[src/rtl/fetch_pkg.sv]
// Shared types and constants for the instruction fetch front end.
// Optional bounds checking is enabled with the FETCH_BOUNDS_CHECK_EN macro.
package fetch_pkg;

  localparam logic [31:0] NOP_INSTR = 32'h0000_0000;

  typedef enum logic {
    S_RUN  = 1'b0,
    S_KILL = 1'b1
  } fetch_state_t;

  typedef struct packed {
    logic [31:0] pc;
    logic [31:0] instr;
    logic        fault;
  } fetch_entry_t;

  function automatic logic [31:0] word_align(input logic [31:0] byte_pc);
    return {byte_pc[31:2], 2'b00};
  endfunction

endpackage

[src/rtl/instruction_fetch_unit_if.sv]
// Memory, redirect and decode-side signals of the fetch unit.
// The master modport is the fetch unit; slave is memory plus decode.
interface instruction_fetch_unit_if;
  logic [31:0] Address;
  logic [31:0] Instruction;
  logic        Redirect;
  logic [31:0] RedirectPC;
  logic        InstrValid;
  logic        InstrReady;
  logic [31:0] InstrOut;
  logic [31:0] InstrPC;
  logic        InstrFault;

  modport master (
    output Address,
    input  Instruction,
    input  Redirect,
    input  RedirectPC,
    output InstrValid,
    input  InstrReady,
    output InstrOut,
    output InstrPC,
    output InstrFault
  );

  modport slave (
    input  Address,
    output Instruction,
    output Redirect,
    output RedirectPC,
    input  InstrValid,
    output InstrReady,
    input  InstrOut,
    input  InstrPC,
    input  InstrFault
  );
endinterface

[src/rtl/fetch_queue.sv]
// Synchronous prefetch FIFO of fetch entries with flush; head is the oldest entry.
module fetch_queue
  import fetch_pkg::*;
#(
  parameter int DEPTH = 2
) (
  input  logic                   clk,
  input  logic                   rst,
  input  logic                   push,
  input  logic                   pop,
  input  logic                   flush,
  input  fetch_entry_t           din,
  output logic [$clog2(DEPTH):0] count,
  output fetch_entry_t           head
);

  localparam int AW = $clog2(DEPTH);

  fetch_entry_t        mem_r [DEPTH];
  logic [AW-1:0]       rd_ptr_r;
  logic [AW-1:0]       wr_ptr_r;
  logic [AW:0]         count_r;

  // Storage, pointers and occupancy; flush wins over push/pop.
  always_ff @(posedge clk or posedge rst) begin
    if (rst) begin
      rd_ptr_r <= '0;
      wr_ptr_r <= '0;
      count_r  <= '0;
      for (int i = 0; i < DEPTH; i++) begin
        mem_r[i] <= '0;
      end
    end else if (flush) begin
      rd_ptr_r <= '0;
      wr_ptr_r <= '0;
      count_r  <= '0;
    end else begin
      if (push) begin
        mem_r[wr_ptr_r] <= din;
        wr_ptr_r        <= wr_ptr_r + AW'(1);
      end
      if (pop) begin
        rd_ptr_r <= rd_ptr_r + AW'(1);
      end
      count_r <= count_r + {{AW{1'b0}}, push} - {{AW{1'b0}}, pop};
    end
  end

  assign count = count_r;
  assign head  = mem_r[rd_ptr_r];

endmodule

[src/rtl/instruction_fetch_unit.sv]
// Pipeline front end: owns the PC, issues word fetches and queues {PC, instr} for decode.
// Define FETCH_BOUNDS_CHECK_EN to flag fetches beyond IMEM_DEPTH words and replace them with NOP.
module instruction_fetch_unit
  import fetch_pkg::*;
#(
  parameter logic [31:0] RESET_PC    = 32'h0000_0000,
  parameter int          QUEUE_DEPTH = 2,
  parameter int          IMEM_DEPTH  = 256
) (
  input  logic                     Clk,
  input  logic                     Rst,
  instruction_fetch_unit_if.master bus
);

  localparam int CW = $clog2(QUEUE_DEPTH) + 1;

  logic [31:0]   fetch_pc_r;
  logic          inflight_r;
  logic [31:0]   inflight_pc_r;
  fetch_state_t  state_r;
  fetch_state_t  state_s;

  logic [CW-1:0] q_count;
  fetch_entry_t  q_head;
  fetch_entry_t  q_din_s;
  logic          valid_s;
  logic          pop_s;
  logic          push_s;
  logic          kill_s;
  logic          issue_s;
  logic [CW:0]   occupancy_s;
  logic [31:0]   cap_instr_s;
  logic          cap_fault_s;

  assign valid_s     = (q_count != '0);
  assign pop_s       = valid_s & bus.InstrReady & ~bus.Redirect;
  assign kill_s      = bus.Redirect | (state_r == S_KILL);
  assign push_s      = inflight_r & ~kill_s;
  // Entries already queued or in flight, less the one leaving this cycle.
  assign occupancy_s = {1'b0, q_count} + {{CW{1'b0}}, inflight_r} - {{CW{1'b0}}, pop_s};
  assign issue_s     = (state_r == S_RUN) & ~bus.Redirect & (occupancy_s < (CW+1)'(QUEUE_DEPTH));

`ifdef FETCH_BOUNDS_CHECK_EN
  logic inflight_fault_r;
  logic issue_fault_s;

  assign issue_fault_s = ({2'b00, fetch_pc_r[31:2]} >= 32'(IMEM_DEPTH));
  assign cap_fault_s   = inflight_fault_r;
  assign cap_instr_s   = inflight_fault_r ? NOP_INSTR : bus.Instruction;

  // Fault tag travels with the outstanding request.
  always_ff @(posedge Clk or posedge Rst) begin
    if (Rst) begin
      inflight_fault_r <= 1'b0;
    end else if (issue_s) begin
      inflight_fault_r <= issue_fault_s;
    end else begin
      inflight_fault_r <= inflight_fault_r;
    end
  end
`else
  logic unused_imem_s;

  assign unused_imem_s = (IMEM_DEPTH > 0);
  assign cap_fault_s   = 1'b0;
  assign cap_instr_s   = bus.Instruction;
`endif

  // Entry captured from the memory response.
  always_comb begin
    q_din_s       = '0;
    q_din_s.pc    = inflight_pc_r;
    q_din_s.instr = cap_instr_s;
    q_din_s.fault = cap_fault_s;
  end

  // Next state: a redirect with a response outstanding (or mid-kill) enters S_KILL.
  always_comb begin
    state_s = state_r;
    case (state_r)
      S_RUN: begin
        if (bus.Redirect && inflight_r) begin
          state_s = S_KILL;
        end else begin
          state_s = S_RUN;
        end
      end
      S_KILL: begin
        if (bus.Redirect) begin
          state_s = S_KILL;
        end else begin
          state_s = S_RUN;
        end
      end
      default: state_s = S_RUN;
    endcase
  end

  // PC, outstanding request and FSM state registers.
  always_ff @(posedge Clk or posedge Rst) begin
    if (Rst) begin
      fetch_pc_r    <= RESET_PC;
      inflight_r    <= 1'b0;
      inflight_pc_r <= 32'h0000_0000;
      state_r       <= S_RUN;
    end else begin
      state_r    <= state_s;
      inflight_r <= issue_s;
      if (bus.Redirect) begin
        fetch_pc_r <= word_align(bus.RedirectPC);
      end else if (issue_s) begin
        fetch_pc_r    <= fetch_pc_r + 32'd4;
        inflight_pc_r <= fetch_pc_r;
      end
    end
  end

  fetch_queue #(
    .DEPTH (QUEUE_DEPTH)
  ) u_queue (
    .clk   (Clk),
    .rst   (Rst),
    .push  (push_s),
    .pop   (pop_s),
    .flush (bus.Redirect),
    .din   (q_din_s),
    .count (q_count),
    .head  (q_head)
  );

  assign bus.Address    = {2'b00, fetch_pc_r[31:2]};
  assign bus.InstrValid = valid_s;
  assign bus.InstrOut   = valid_s ? q_head.instr : 32'h0000_0000;
  assign bus.InstrPC    = valid_s ? q_head.pc    : 32'h0000_0000;
  assign bus.InstrFault = valid_s ? q_head.fault : 1'b0;

endmodule

[src/flat_wrapper.sv]
// flat-port wrapper written by rule: the top's interface ports become plain ports
module instruction_fetch_unit_flat import fetch_pkg::*;
#(
  parameter logic [31:0] RESET_PC    = 32'h0000_0000,
  parameter int          QUEUE_DEPTH = 2,
  parameter int          IMEM_DEPTH  = 256
)
  (Clk, Rst, bus_Address, bus_Instruction, bus_Redirect, bus_RedirectPC, bus_InstrValid, bus_InstrReady, bus_InstrOut, bus_InstrPC, bus_InstrFault);
  instruction_fetch_unit_if bus_i ();
  input  logic Clk;
  input  logic Rst;
  output wire logic [$bits(bus_i.Address)-1:0] bus_Address;
  input wire logic [$bits(bus_i.Instruction)-1:0] bus_Instruction;
  input wire logic [$bits(bus_i.Redirect)-1:0] bus_Redirect;
  input wire logic [$bits(bus_i.RedirectPC)-1:0] bus_RedirectPC;
  output wire logic [$bits(bus_i.InstrValid)-1:0] bus_InstrValid;
  input wire logic [$bits(bus_i.InstrReady)-1:0] bus_InstrReady;
  output wire logic [$bits(bus_i.InstrOut)-1:0] bus_InstrOut;
  output wire logic [$bits(bus_i.InstrPC)-1:0] bus_InstrPC;
  output wire logic [$bits(bus_i.InstrFault)-1:0] bus_InstrFault;
  assign bus_Address = bus_i.Address;
  assign bus_i.Instruction = bus_Instruction;
  assign bus_i.Redirect = bus_Redirect;
  assign bus_i.RedirectPC = bus_RedirectPC;
  assign bus_InstrValid = bus_i.InstrValid;
  assign bus_i.InstrReady = bus_InstrReady;
  assign bus_InstrOut = bus_i.InstrOut;
  assign bus_InstrPC = bus_i.InstrPC;
  assign bus_InstrFault = bus_i.InstrFault;
  instruction_fetch_unit #(.RESET_PC(RESET_PC), .QUEUE_DEPTH(QUEUE_DEPTH), .IMEM_DEPTH(IMEM_DEPTH)) u_core (.Clk(Clk), .Rst(Rst), .bus(bus_i));
endmodule
[config.mk]
export PLATFORM = asap7
export DESIGN_NAME = instruction_fetch_unit_flat
export DESIGN_NICKNAME = d
export VERILOG_FILES = /design/src/rtl/fetch_pkg.sv /design/src/rtl/instruction_fetch_unit_if.sv /design/src/rtl/fetch_queue.sv /design/src/rtl/instruction_fetch_unit.sv /design/src/flat_wrapper.sv
export SDC_FILE = /design/constraint.sdc
export NUM_CORES = 1
export LEC_CHECK = 0
export BUFFER_PORTS_ARGS = -buffer_cell BUFx2_ASAP7_75t_R
export CAP_MARGIN = 20
export CORE_ASPECT_RATIO = 1.2
export CORE_MARGIN = 1
export CORE_UTILIZATION = 57
export CORNER = WC
export DETAILED_ROUTE_END_ITERATION = 8
export MAX_ROUTING_LAYER = M5
export PLACE_DENSITY = 0.87
export SYNTH_ARGS = -nofsm -noshare
export SYNTH_HDL_FRONTEND = slang
export SYNTH_HIERARCHICAL = 1
export SYNTH_MINIMUM_KEEP_SIZE = 0
export SYNTH_SLANG_ARGS = --single-unit
[constraint.sdc]
# times in ps, capacitances in fF
create_clock -name Clk -period 1290 [get_ports Clk]
set_clock_uncertainty 15 [all_clocks]
set_input_delay 193.5 -clock Clk [delete_from_list [all_inputs] [get_ports Clk]]
set_output_delay 193.5 -clock Clk [all_outputs]
set_load 1 [all_outputs]
Word-level counts from Yosys, hierarchy flattened:

Index checks and enable logic that the tools add are counted.

* flip-flop bits (word level): 200
* bits of input ports: 68
* output and inout port bits: 98
* logic and storage cells: 62

* add/subtract/negate cells: 7
* order comparisons: 4
* muxes and demuxes: 19
* bitwise logic cells: 11
* reduce and logical (&&, ||, !) cells: 8

Operators with widths (count)
* $mux 65: 4
* $bwmux 130: 1
* $mux 32: 4
* $demux 65 s1: 1
* $add 32x3->32 const B: 1
* $reduce_bool 2->1: 4
* $mux 1: 7
* $and 1x1->1: 5
* $ge 2x2->1 const B: 2
* $not 1->2: 2
* $reduce_and 2->1: 2
* $add 2x1->3: 1
* $lt 3x2->1 const B: 1
* $not 1->1: 3
* $sub 3x1->3: 1
* $add 1x1->1 const B: 2
* $add 2x1->2: 1
* $logic_and 1x1->1: 2
* $lt 2x1->1 const B: 1
* $mux 2: 1
* $pmux 1 s2: 1
* $sub 2x1->2: 1
* $or 1x1->1: 1

Logic depth before layout (Yosys ltp):

Gate-level depths: netlist of the first run.

* depth after elaboration: 8
* mapped depth: 9
* mapped depth without buffers: 8

Modules after synthesis:

The synthesis of the first run kept the hierarchy.

By module, submodules not included
* fetch_queue: times used 1, cells an instance 654, area each 97.540 um2, seq. area each 50.797 um2
* instruction_fetch_unit: times used 1, cells an instance 427, area each 55.025 um2, seq. area each 23.503 um2

Worst setup path after synthesis of the first run:

No wires, ideal clock.

* path type: input to register
* from: in bus_Redirect
* to: reg u_core.inflight_pc_r[10]
* library setup time: 34.1 ps
* arrival: 543.5 ps
* required time: 1240.9 ps
* setup slack: 697.4 ps
* cell stages on the path: 8
* path buffers: 2
* cell sequence: INVx1 OA211x2 AOI22x1 INVx1 BUFx2 BUFx2 NAND2x1 OA21x2

* word-level cells in the longest chain between the ends: 6
* elaborated cells on any way between the ends: 7
* those cells by class: 1 x add/sub; 1 x order compare; 4 x bitwise; 1 x reduce/logical

RTL lines
* from (decl): RTL line flat_wrapper.sv:14 `input wire logic [$bits(bus_i.Redirect)-1:0] bus_Redirect;`
* $not 1->1 (no line) *
* $and 1x1->1: RTL line instruction_fetch_unit.sv:36 `assign pop_s = valid_s & bus.InstrReady & ~bus.Redirect;`
* $sub 3x1->3: RTL line instruction_fetch_unit.sv:40 `assign occupancy_s = {1'b0, q_count} + {{CW{1'b0}}, inflight_r} - {{CW{1'b0}}, pop_s};`
* $lt 3x2->1: RTL line instruction_fetch_unit.sv:41 `assign issue_s = (state_r == S_RUN) & ~bus.Redirect & (occupancy_s < (CW+1)'(QUEUE_DEPTH));`
* $and 1x1->1: RTL line instruction_fetch_unit.sv:41
* $reduce_and 2->1 (no line) *
* to (signal assigned): RTL line instruction_fetch_unit.sv:113 `inflight_pc_r <= fetch_pc_r;`
* to (decl): RTL line instruction_fetch_unit.sv:19 `logic [31:0] inflight_pc_r;`

Every way passes the cells marked *; elsewhere a longest branch is shown, timed or not.
A chain may end at the register's enable or synchronous reset.

==> results of run 1 <==
state kept, by name, indices dropped and copies added (netlist names):
signal                   flops
u_core/fetch_pc_r           30
u_core/u_queue/mem_r       130
u_core/state_r               1
u_core/u_queue/count         2
u_core/u_queue/wr_ptr_r      1
u_core/inflight_r            1
u_core/u_queue/rd_ptr_r      1
u_core/inflight_pc_r        30
stage by stage:
step | setup slack (ps) | power [mW] | std cells | area [um^2]
floorplan | 444 | 0.498 | 1282 | 161
global placement | 436 | 0.539 | 1520 | 171
detailed placement | 435 | 0.545 | 1520 | 171
CTS | 434 | 0.649 | 1551 | 177
global route | 407 | 0.672 | 1551 | 177
finish | 438 | 0.647 | 1551 | 177
cell families (layout without fill, tap and decap cells):
kind of cell	Yosys count	in the layout	share of synthesized area
DFF	196	196	0.487
other	3	204	0.000860
AOI/OAI and AO/OA	300	300	0.208
and+or+nand+nor	358	358	0.207
xor gates and xnor gates	9	9	0.00956
buffers and inverters	215	352	0.0873
worst max-delay path, cell delays in order, from the launching register on:
cell and delay [ps]:
DFFASRHQNx1 202, BUFx5 167, OA21x2 71, AND2x2 31, BUFx2 29
Yosys cell counts, drive strengths merged (3+ instances only):
cell type / instances / area [um^2]
NAND2: 220 / 19.2
OA21: 220 / 22.5
DFFASRHQN: 196 / 74.3
INV: 147 / 6.43
AND2: 80 / 7.00
BUF: 68 / 6.88
AO21: 31 / 2.71
OR3: 15 / 1.31
NOR2: 14 / 1.22
AO32: 11 / 1.28
AOI21: 11 / 1.28
AND3: 9 / 0.787
AO221: 8 / 1.17
OR2: 8 / 0.700
XNOR2: 7 / 1.14
AOI211: 6 / 1.05
OR4: 6 / 0.612
AO222: 3 / 0.525
AO22: 3 / 0.394
OAI21: 3 / 0.350
OR5: 3 / 0.365
worst min path at each step:
stage                                  start                       end  slack, ps  cells past startpoint
global placement    u_core/inflight_pc_r[27]  u_core/inflight_pc_r[27]         69                      1
CTS                 u_core/inflight_pc_r[27]  u_core/inflight_pc_r[27]         69                      1
finish              u_core/inflight_pc_r[27]  u_core/inflight_pc_r[27]         69                      1
global route        u_core/inflight_pc_r[27]  u_core/inflight_pc_r[27]         71                      1
floorplan           u_core/inflight_pc_r[25]  u_core/inflight_pc_r[25]         66                      1
detailed placement  u_core/inflight_pc_r[27]  u_core/inflight_pc_r[27]         70                      1
power by group through the flow:
stage,sequential [mW],combinational [mW],clock [mW]
final,0.275,0.266,0.105
after global routing,0.279,0.282,0.111
after CTS,0.275,0.268,0.106
after detailed placement,0.278,0.267,0
after global placement,0.277,0.263,0
after floorplan,0.274,0.224,0
cell type report:
class,count,area [um^2],area share
Timing Repair Buffer,174,12.9,0.0730
Inverter,147,6.53,0.0370
Tap cell,132,3.85,0.0218
Sequential cell,196,74.3,0.421
Multi-Input combinational cell,667,64.8,0.367
Clock inverter,9,1.06,0.00603
Clock buffer,22,4.17,0.0236
Tie cell,204,8.92,0.0505
per-layer routing:
layer / vias up / share of wire
M4: 82 / 0.096
M3: 558 / 0.50
M5: 0 / 0.031
M2: 5438 / 0.37
M7: - / 0
M6: 0 / 0
M1: 3892 / -
==> metrics.md, run 1 <==
| Metric | Value |
|---|---|
| Status | `complete, no violations` |
| Worst-Skew Late Latency | `126 ps` |
| GRT Util Overall | `0.128` |
| Post-CTS Hold Buffers | `0` |
| Switching Share | `0.318` |
| Row cnt | `66` |
| Die Wd | `16.9 um` |
| M3 usage | `0.199` |
| Leakage | `1680 nW` |
| Max Transition Viols Final | `0` |
| Cts bufs inserted | `17` |
| R2R Setup Slk | `606 ps` |
| Tcrit/Tclk final | `0.660` |
| 1st-pass router iterations | `4` |
| Worst Path Arrival | `644 ps` |
| Internal power | `0.440 mW` |
| Fill count | `approximately 1400` |
| Vias per cell | `6.43` |
| Worst slew pin tran | `276 ps` |
| WL M3 | `1330 um` |
| Hold_ws | `69.3 ps` |
| Tightest Hold Check Type | `flop to flop` |
| Layout cell share with drive strength beyond 1 | `0.374` |
| Drt drc | `0` |
| Core Box Area | `266 um^2` |
| Die area | `337 um^2` |
| Reg power frac | `0.425` |
| GP Congestion | `0.587` |
| Fmax | `1170 MHz` |
| Sequential-to-total area share from yosys stat | `0.487` |
| M4 Use GR | `0.0282` |
| Gate count of the mapped netlist | `1081` |
| Crit Path Category | `flop to output pin` |
| First-pass GRT wire length | `4400 um` |
| Setup bufs post-CTS | `0` |
| Clk pwr share | `0.163` |
| Crit. Startpoint | `u_core/u_queue/rd_ptr_r` |
| Comb pwr share | `0.412` |
| IO Port Bufs | `161` |
| Global routing's busiest layer | `M2` |
| Worst Path Max Fanout | `80` |
| Crit. End Element | `output pin` |
| Detailed placement HPWL | `1840 um` |
| Wl on M2 | `between 900 and 1000 um` |
| ANT nets after route | `0` |
| Cell Pwr Density | `between 3000 and 4000 mW/mm^2` |
| Nets@finish | `1475` |
| Die Y | `19.9 um` |
| Clock transition at path regs | `approximately 26 ps` |
| Global route overflow | `0` |
| Setup-failing EPs final | `0` |
| CTS tree | `built` |
| Clk sinks | `196` |
| DRT iter0 DRCs | `314` |
| Post-layout min period | `852 ps` |
| Synth unique cells | `35` |
| Most frequent cells in the layout | `NAND2x1 (220), OA21x2 (220), DFFASRHQNx1 (196), TIEHIx1 (196), BUFx2 (169)` |
| Crit path to | `bus_InstrOut[15]` |
| Synth Area per Inst | `0.141 um^2` |
| WL per Instance | `approximately 1.7 um` |
| Final WL | `between 2000 and 3000 um` |
| Rel. slew slack | `0.139` |
| Net switching power | `roughly 0.2 mW` |
| Post-synth top flop | `DFFASRHQNx1` |
| VDD IR max | `approximately 0.0013 V` |
| Synthesis-stage register bit count | `196` |
| Ant diodes | `0` |
| Ports | `166` |
| Worst r2r dst | `u_core/fetch_pc_r[8]` |
| Startpoint types | `flop` |
| Yosys Warn Count | `34` |
| DR vias | `about 10000` |
| Worst r2r src | `u_core/u_queue/count[0]` |
| Pin count of the biggest net entering global routing | `81` |
| Reg2Reg Depth | `9` |
| Hold Vio Cnt, Final | `0` |
| CTS max path bufs | `2` |
| Critical path data required time | `1082 ps` |
| RSZ-0062 raised after global routing | `false` |
| Synthesized area | `~150 um^2` |
| H-tree depth | `4` |
| Root Buffer | `BUFx4` |
| Initial Util | `0.574` |
| M4 WL | `253 um` |
| Final core utilization | `0.665` |
| Async SR Flop Fraction | `1.00` |
| Max_cap viols | `0` |
| Vias in the first global route | `between 9000 and 10000` |
| Area Growth Syn to Fin | `15.7%` |
| Setup TNS | `0 ps` |
| PostCTS Resize Cnt | `0` |
| M2 Use GR | `0.233` |
Power figures use the tool's default switching activity.
==> inputs of run 2 (changes only) <==
--- a/config.mk
+++ b/config.mk
@@ -9,11 +9,11 @@
 export CAP_MARGIN = 20
 export CORE_ASPECT_RATIO = 1.2
 export CORE_MARGIN = 1
-export CORE_UTILIZATION = 57
+export CORE_UTILIZATION = 53
 export CORNER = WC
 export DETAILED_ROUTE_END_ITERATION = 8
 export MAX_ROUTING_LAYER = M5
-export PLACE_DENSITY = 0.87
+export PLACE_DENSITY = 0.85
 export SYNTH_ARGS = -nofsm -noshare
 export SYNTH_HDL_FRONTEND = slang
 export SYNTH_HIERARCHICAL = 1
==> constraint.sdc (replaced) <==
# times in ps, capacitances in fF
create_clock -name Clk -period 730 [get_ports Clk]
set_clock_uncertainty 15 [all_clocks]
set_input_delay 109.5 -clock Clk [delete_from_list [all_inputs] [get_ports Clk]]
set_output_delay 109.5 -clock Clk [all_outputs]
set_load 1 [all_outputs]
==> run 2 against run 1 <==
Power is 78% higher. Sequential power is 76% higher. Critical path depth is 1 higher. Global-route usage is 0.53 points lower. Cell area is 3.0% higher. Critical path type unchanged. Largest cell class unchanged.
==> metrics.md, run 2 (synthesis results as in run 1) <==
| Metric | Value |
|---|---|
| Startpoint types | `flop` |
| Setup TNS | `0 ps` |
| Root Buffer | `BUFx4` |
| GP Congestion | `0.574` |
| Area Growth Syn to Fin | `19.1%` |
| CP max stage delay | `107 ps` |
| R2R Setup Slk | `104 ps` |
| Crit. End Element | `output pin` |
| Row cnt | `68` |
| Final WL | `~2700 um` |
| Hold depth | `3` |
| Vias per cell | `between 6 and 7` |
| Hold Vio Cnt, Final | `0` |
| Hold EP | `u_core/fetch_pc_r[24]` |
| Die Wd | `between 15 and 20 um` |
| DR vias | `just over 10000` |
| Top reg by flops | `u_core/u_queue/mem_r` |
| CTS tree | `built` |
| PostCTS Resize Cnt | `0` |
| Final std cells w/o fill | `1605` |
| Setup-failing EPs final | `0` |
| Cell Pwr Density | `between 6000 and 7000 mW/mm^2` |
| Core Box Area | `284 um^2` |
| CP max stage cell | `DFFASRHQNx1` |
| WL M3 | `roughly 1400 um` |
| Drt drc | `0` |
| Leakage | `1740 nW` |
| Ports | `166` |
| Detailed placement HPWL | `1910 um` |
| GRT Util Overall | `0.123` |
| Reg power frac | `0.421` |
| Worst slew pin tran | `234 ps` |
| IO Port Bufs | `161` |
| Bufs and invs on worst path | `3` |
| Worst Path Arrival | `535 ps` |
| CP Cell Sequence | `INVx1, OR2x2, BUFx5, AND2x2, BUFx2` |
| Vias in the first global route | `between 9000 and 10000` |
| Comb pwr share | `0.413` |
| DRT iter0 DRCs | `177` |
| Most frequent cells in the layout | `NAND2x1 (220), OA21x2 (220), BUFx2 (211)` |
| Reg2Reg Depth | `6` |
| Tightest Hold Check Type | `input pin to flop` |
| First-pass GRT wire length | `4530 um` |
| Critical path data required time | `606 ps` |
| Clk pwr share | `0.167` |
| Wl on M2 | `1040 um` |
| Layout cell share with drive strength beyond 1 | `0.395` |
| Tcrit/Tclk final | `0.904` |
| Max Transition Viols Final | `0` |
| VDD IR max | `0.00237 V` |
| Nets@finish | `1524` |
| Worst-Skew Late Latency | `roughly 130 ps` |
| Die area | `360 um^2` |
| Clock transition at path regs | `around 31 ps` |
| Die Y | `a little over 20 um` |
| Switching Share | `0.329` |
| Ant diodes | `0` |
| Initial Util | `0.538` |
| Global route overflow | `0` |
| Clk sinks | `196` |
| Worst hold start | `bus_RedirectPC[24]` |
| Placed cells | `1528` |
| Pin count of the biggest net entering global routing | `85` |
| Net switching power | `about 0.38 mW` |
| Crit Path Category | `flop to output pin` |
| Worst r2r src | `u_core/fetch_pc_r[10]` |
| Worst Path Max Fanout | `49` |
| WL per Instance | `around 1.7 um` |
| Hold_ws | `roughly 16 ps` |
| ANT nets after route | `0` |
| Fmax | `between 1500 and 2000 MHz` |
| Rel. slew slack | `0.268` |
| CTS max path bufs | `2` |
| M4 WL | `254 um` |
| Max_cap viols | `0` |
| Critical path's top delay family | `buffers and inverters` |
| Post-layout min period | `660 ps` |
| Cts bufs inserted | `17` |
| Final core utilization | `0.641` |
| Largest registers | `u_core/u_queue/mem_r: 130 flops, u_core/fetch_pc_r: 30 flops, u_core/inflight_pc_r: 30 flops` |
| Largest register FFs | `130` |
| 1st-pass router iterations | `4` |
| Internal power | `0.772 mW` |
| H-tree depth | `4` |
| RSZ-0062 raised after global routing | `false` |
| Worst r2r dst | `u_core/fetch_pc_r[30]` |
| Status | `complete, no violations` |
## run 2: through the flow
step / setup WS, ps / total power, mW / instance area (um^2)
final: 70.0 / 1.15 / 182
after global routing: 36.3 / 1.20 / 182
after CTS: 61.8 / 1.16 / 181
after detailed placement: 114 / 0.962 / 172
after global placement: 115 / 0.953 / 172
after floorplan: 156 / 0.877 / 161
## run 2: repair_timing
action,CTS,global route
hold buffers,36,9
endpoints found under the hold margin,67,9
setup buffers,0,0
## run 2: power groups by stage
stage                     combinational (mW)  sequential, mW  clock, mW
final                                  0.476           0.485      0.192
after floorplan                        0.395           0.482          0
after global routing                   0.504           0.491      0.201
after detailed placement               0.472           0.490          0
after CTS                              0.477           0.485      0.194
after global placement                 0.466           0.488          0
## run 2: per-layer routing
metal | GRT usage | share of wire
M2 | 0.225 | 0.38
M3 | 0.190 | 0.50
M4 | 0.0265 | 0.093
M5 | 0.0220 | 0.024
M6 | - | 0
M7 | - | 0
## run 2: worst max path at each step
stage | from | endpoint | slack (ps) | cells after the start
after floorplan | u_core/fetch_pc_r[10] | u_core/fetch_pc_r[30] | 156 | 7
after global placement | u_core/fetch_pc_r[10] | u_core/fetch_pc_r[30] | 115 | 6
after detailed placement | u_core/fetch_pc_r[10] | u_core/fetch_pc_r[30] | 114 | 6
after CTS | u_core/u_queue/count[0] | bus_InstrOut[30] | 62 | 5
after global routing | u_core/u_queue/count[0] | bus_InstrOut[30] | 36 | 5
final | u_core/u_queue/count[0] | bus_InstrOut[6] | 70 | 5
## run 2: area by class of cell
type                       count  area (um^2)
clock buffer                  18         3.57
clock inverter                14         2.95
fill                        1424          102
inverter                     147         6.55
multi-input combinational    667         64.8
sequential                   196         74.3
tap                          136         3.97
tie                          204         8.92
timing repair buffer         223         16.7
## run 2: worst min-delay path, delay by kind of cell
| kind | cells | cell delay [ps] |
|---|---|---|
| buffers and inverters | 2 | 49 |
| AOI/OAI and AO/OA | 1 | 28 |
==> inputs of run 3 (changes only) <==
--- a/config.mk
+++ b/config.mk
@@ -14,6 +14,7 @@
 export DETAILED_ROUTE_END_ITERATION = 8
 export MAX_ROUTING_LAYER = M5
 export PLACE_DENSITY = 0.85
+export REMOVE_ABC_BUFFERS = 1
 export SYNTH_ARGS = -nofsm -noshare
 export SYNTH_HDL_FRONTEND = slang
 export SYNTH_HIERARCHICAL = 1
==> run 3 against run 2 <==
Critical endpoint is now bus_InstrOut[16]. Register-to-register slack worse by 10 ps. Sequential share of layout area up 0.45 points. Sequential power about the same. Core utilization down 0.69 points. Power down 0.28%. Highest routed layer unchanged. Combinational power about the same. Wire length up 5.9%. Maximum frequency down 1.1%. Cell area down 1.1%. Count of clock-buffer cells in the layout up 5. Die area unchanged.
==> metrics.md, run 3 (synthesis results as in run 1) <==
| Metric | Value |
|---|---|
| Status | `complete, no violations` |
| Layout cell share with drive strength beyond 1 | `0.392` |
| Worst hold start | `bus_RedirectPC[26]` |
| Max_cap viols | `0` |
| Max Transition Viols Final | `0` |
| Startpoint types | `flop` |
| Leakage | `1730 nW` |
| Row cnt | `68` |
| Ant diodes | `0` |
| H-tree depth | `4` |
| Hold EP | `u_core/fetch_pc_r[26]` |
| Drt drc | `0` |
| Core Box Area | `284 um^2` |
| Most frequent cells in the layout | `NAND2x1 (220), OA21x2 (220), BUFx2 (208)` |
| Clock transition at path regs | `between 20 and 30 ps` |
| Final worst slack | `about 63 ps` |
| Setup-failing EPs final | `0` |
| Placed cells | `1529` |
| Initial Util | `0.538` |
| Critical path's top delay family | `flip-flops` |
| Vias per cell | `6.53` |
| GP Congestion | `0.600` |
| Tightest Hold Check Type | `input pin to flop` |
| Crit Path Category | `flop to output pin` |
| Worst r2r src | `u_core/fetch_pc_r[10]` |
| Clk sinks | `196` |
| Hold_ws | `7.58 ps` |
| Final std cells w/o fill | `1597` |
| ANT nets after route | `0` |
| Worst r2r dst | `u_core/fetch_pc_r[30]` |
| Cts bufs inserted | `17` |
| Setup TNS | `0 ps` |
| IO Port Bufs | `161` |
| Largest register FFs | `130` |
| Fmax | `about 1500 MHz` |
| Overall power | `1.15 mW` |
| Dpl cell area | `172 um^2` |
| CP Cell Sequence | `BUFx6f, NAND2x1, OA21x2, AND2x2, BUFx2` |
| Critical path data required time | `606 ps` |
| Die Wd | `17.5 um` |
| Hold Vio Cnt, Final | `0` |
| Cell Pwr Density | `roughly 6400 mW/mm^2` |
| DR vias | `10431` |
| Root Buffer | `BUFx4` |
| VDD IR max | `0.00224 V` |
| RSZ-0062 raised after global routing | `false` |
| Hold depth | `2` |
| Nets@finish | `1516` |
| Detailed placement HPWL | `~2000 um` |
| DRT iter0 DRCs | `204` |
| 1st-pass router iterations | `4` |
| CTS tree | `built` |
| Post-layout min period | `between 600 and 700 ps` |
| CP max stage cell | `DFFASRHQNx1` |
| GRT Util Overall | `0.128` |
| Final WL | `2910 um` |
| R2R Setup Slk | `94 ps` |
| Worst Path Max Fanout | `43` |
| Final Cell Area | `180 um^2` |
| Crit. End Element | `output pin` |
| Die Y | `20.6 um` |
| Top reg by flops | `u_core/u_queue/mem_r` |
| Worst Path Arrival | `543 ps` |
| Reg2Reg Depth | `6` |
| Tcrit/Tclk final | `0.914` |
| Worst-Skew Late Latency | `about 130 ps` |
| Rel. slew slack | `0.102` |
| CP max stage delay | `178 ps` |
| Ports | `166` |
| Bufs and invs on worst path | `2` |
| Pin count of the biggest net entering global routing | `83` |
| First-pass GRT wire length | `4690 um` |
| Area Growth Syn to Fin | `17.9%` |
| Final core utilization | `0.634` |
| Global route overflow | `0` |
| Place WS | `approximately 92 ps` |
| Die area | `360 um^2` |
| Vias in the first global route | `roughly 9600` |
| Worst slew pin tran | `~290 ps` |
| CTS max path bufs | `2` |
| WL per Instance | `approximately 1.8 um` |
| Largest registers | `u_core/u_queue/mem_r: 130 flops, u_core/fetch_pc_r: 30 flops, u_core/inflight_pc_r: 30 flops` |
run 3: area by class of cell:
class	instances	area (um^2)
Multi-Input combinational cell	667	64.8
Inverter	147	6.53
Tap cell	136	3.97
Tie cell	204	8.92
Clock inverter	9	0.831
Clock buffer	23	4.20
Timing Repair Buffer	215	16.2
Fill cell	1466	104
Sequential cell	196	74.3
run 3: worst register-to-register path: stages (launching register included):
cell and delay [ps]:
DFFASRHQNx1 128, OR3x1 71, OR5x2 100, OR5x1 128, OR4x1 84, AO21x1 36, AO222x2 60
run 3: metal layers:
metal	global-route usage	wire length [um]	vias to the layer above	part of all wire
M4	0.0280	294	81	0.10
M1	-	-	3976	-
M2	0.234	1070	5695	0.37
M6	-	0	0	0
M5	0.0211	62	0	0.021
M3	0.199	1480	679	0.51
M7	-	0	-	0
run 3: worst max-delay path by stage:
| stage | from | endpoint | slack, ps | cells after the start |
|---|---|---|---|---|
| final | u_core/u_queue/rd_ptr_r | bus_InstrOut[16] | 63 | 5 |
| after global routing | u_core/u_queue/count[0] | bus_InstrOut[16] | 46 | 5 |
| after CTS | u_core/u_queue/count[0] | bus_InstrPC[4] | 70 | 5 |
| after detailed placement | bus_Redirect | u_core/u_queue/mem_r[25] | 92 | 8 |
| after global placement | bus_Redirect | u_core/u_queue/mem_r[73] | 91 | 8 |
| after floorplan | bus_Redirect | u_core/u_queue/mem_r[0] | -357 | 5 |
run 3: where the power goes:
group	leakage, nW	switching (mW)	internal [mW]
Sequential	528	0.0802	0.405
Combinational	1110	0.198	0.277
Clock	98.9	0.0906	0.0973
Total	1730	0.369	0.779
run 3: repair_timing:
action,4_1_cts,5_1_grt
endpoints found under the hold margin,34,28
hold buffers,20,16
gates resized for setup,0,0
setup buffers,0,0
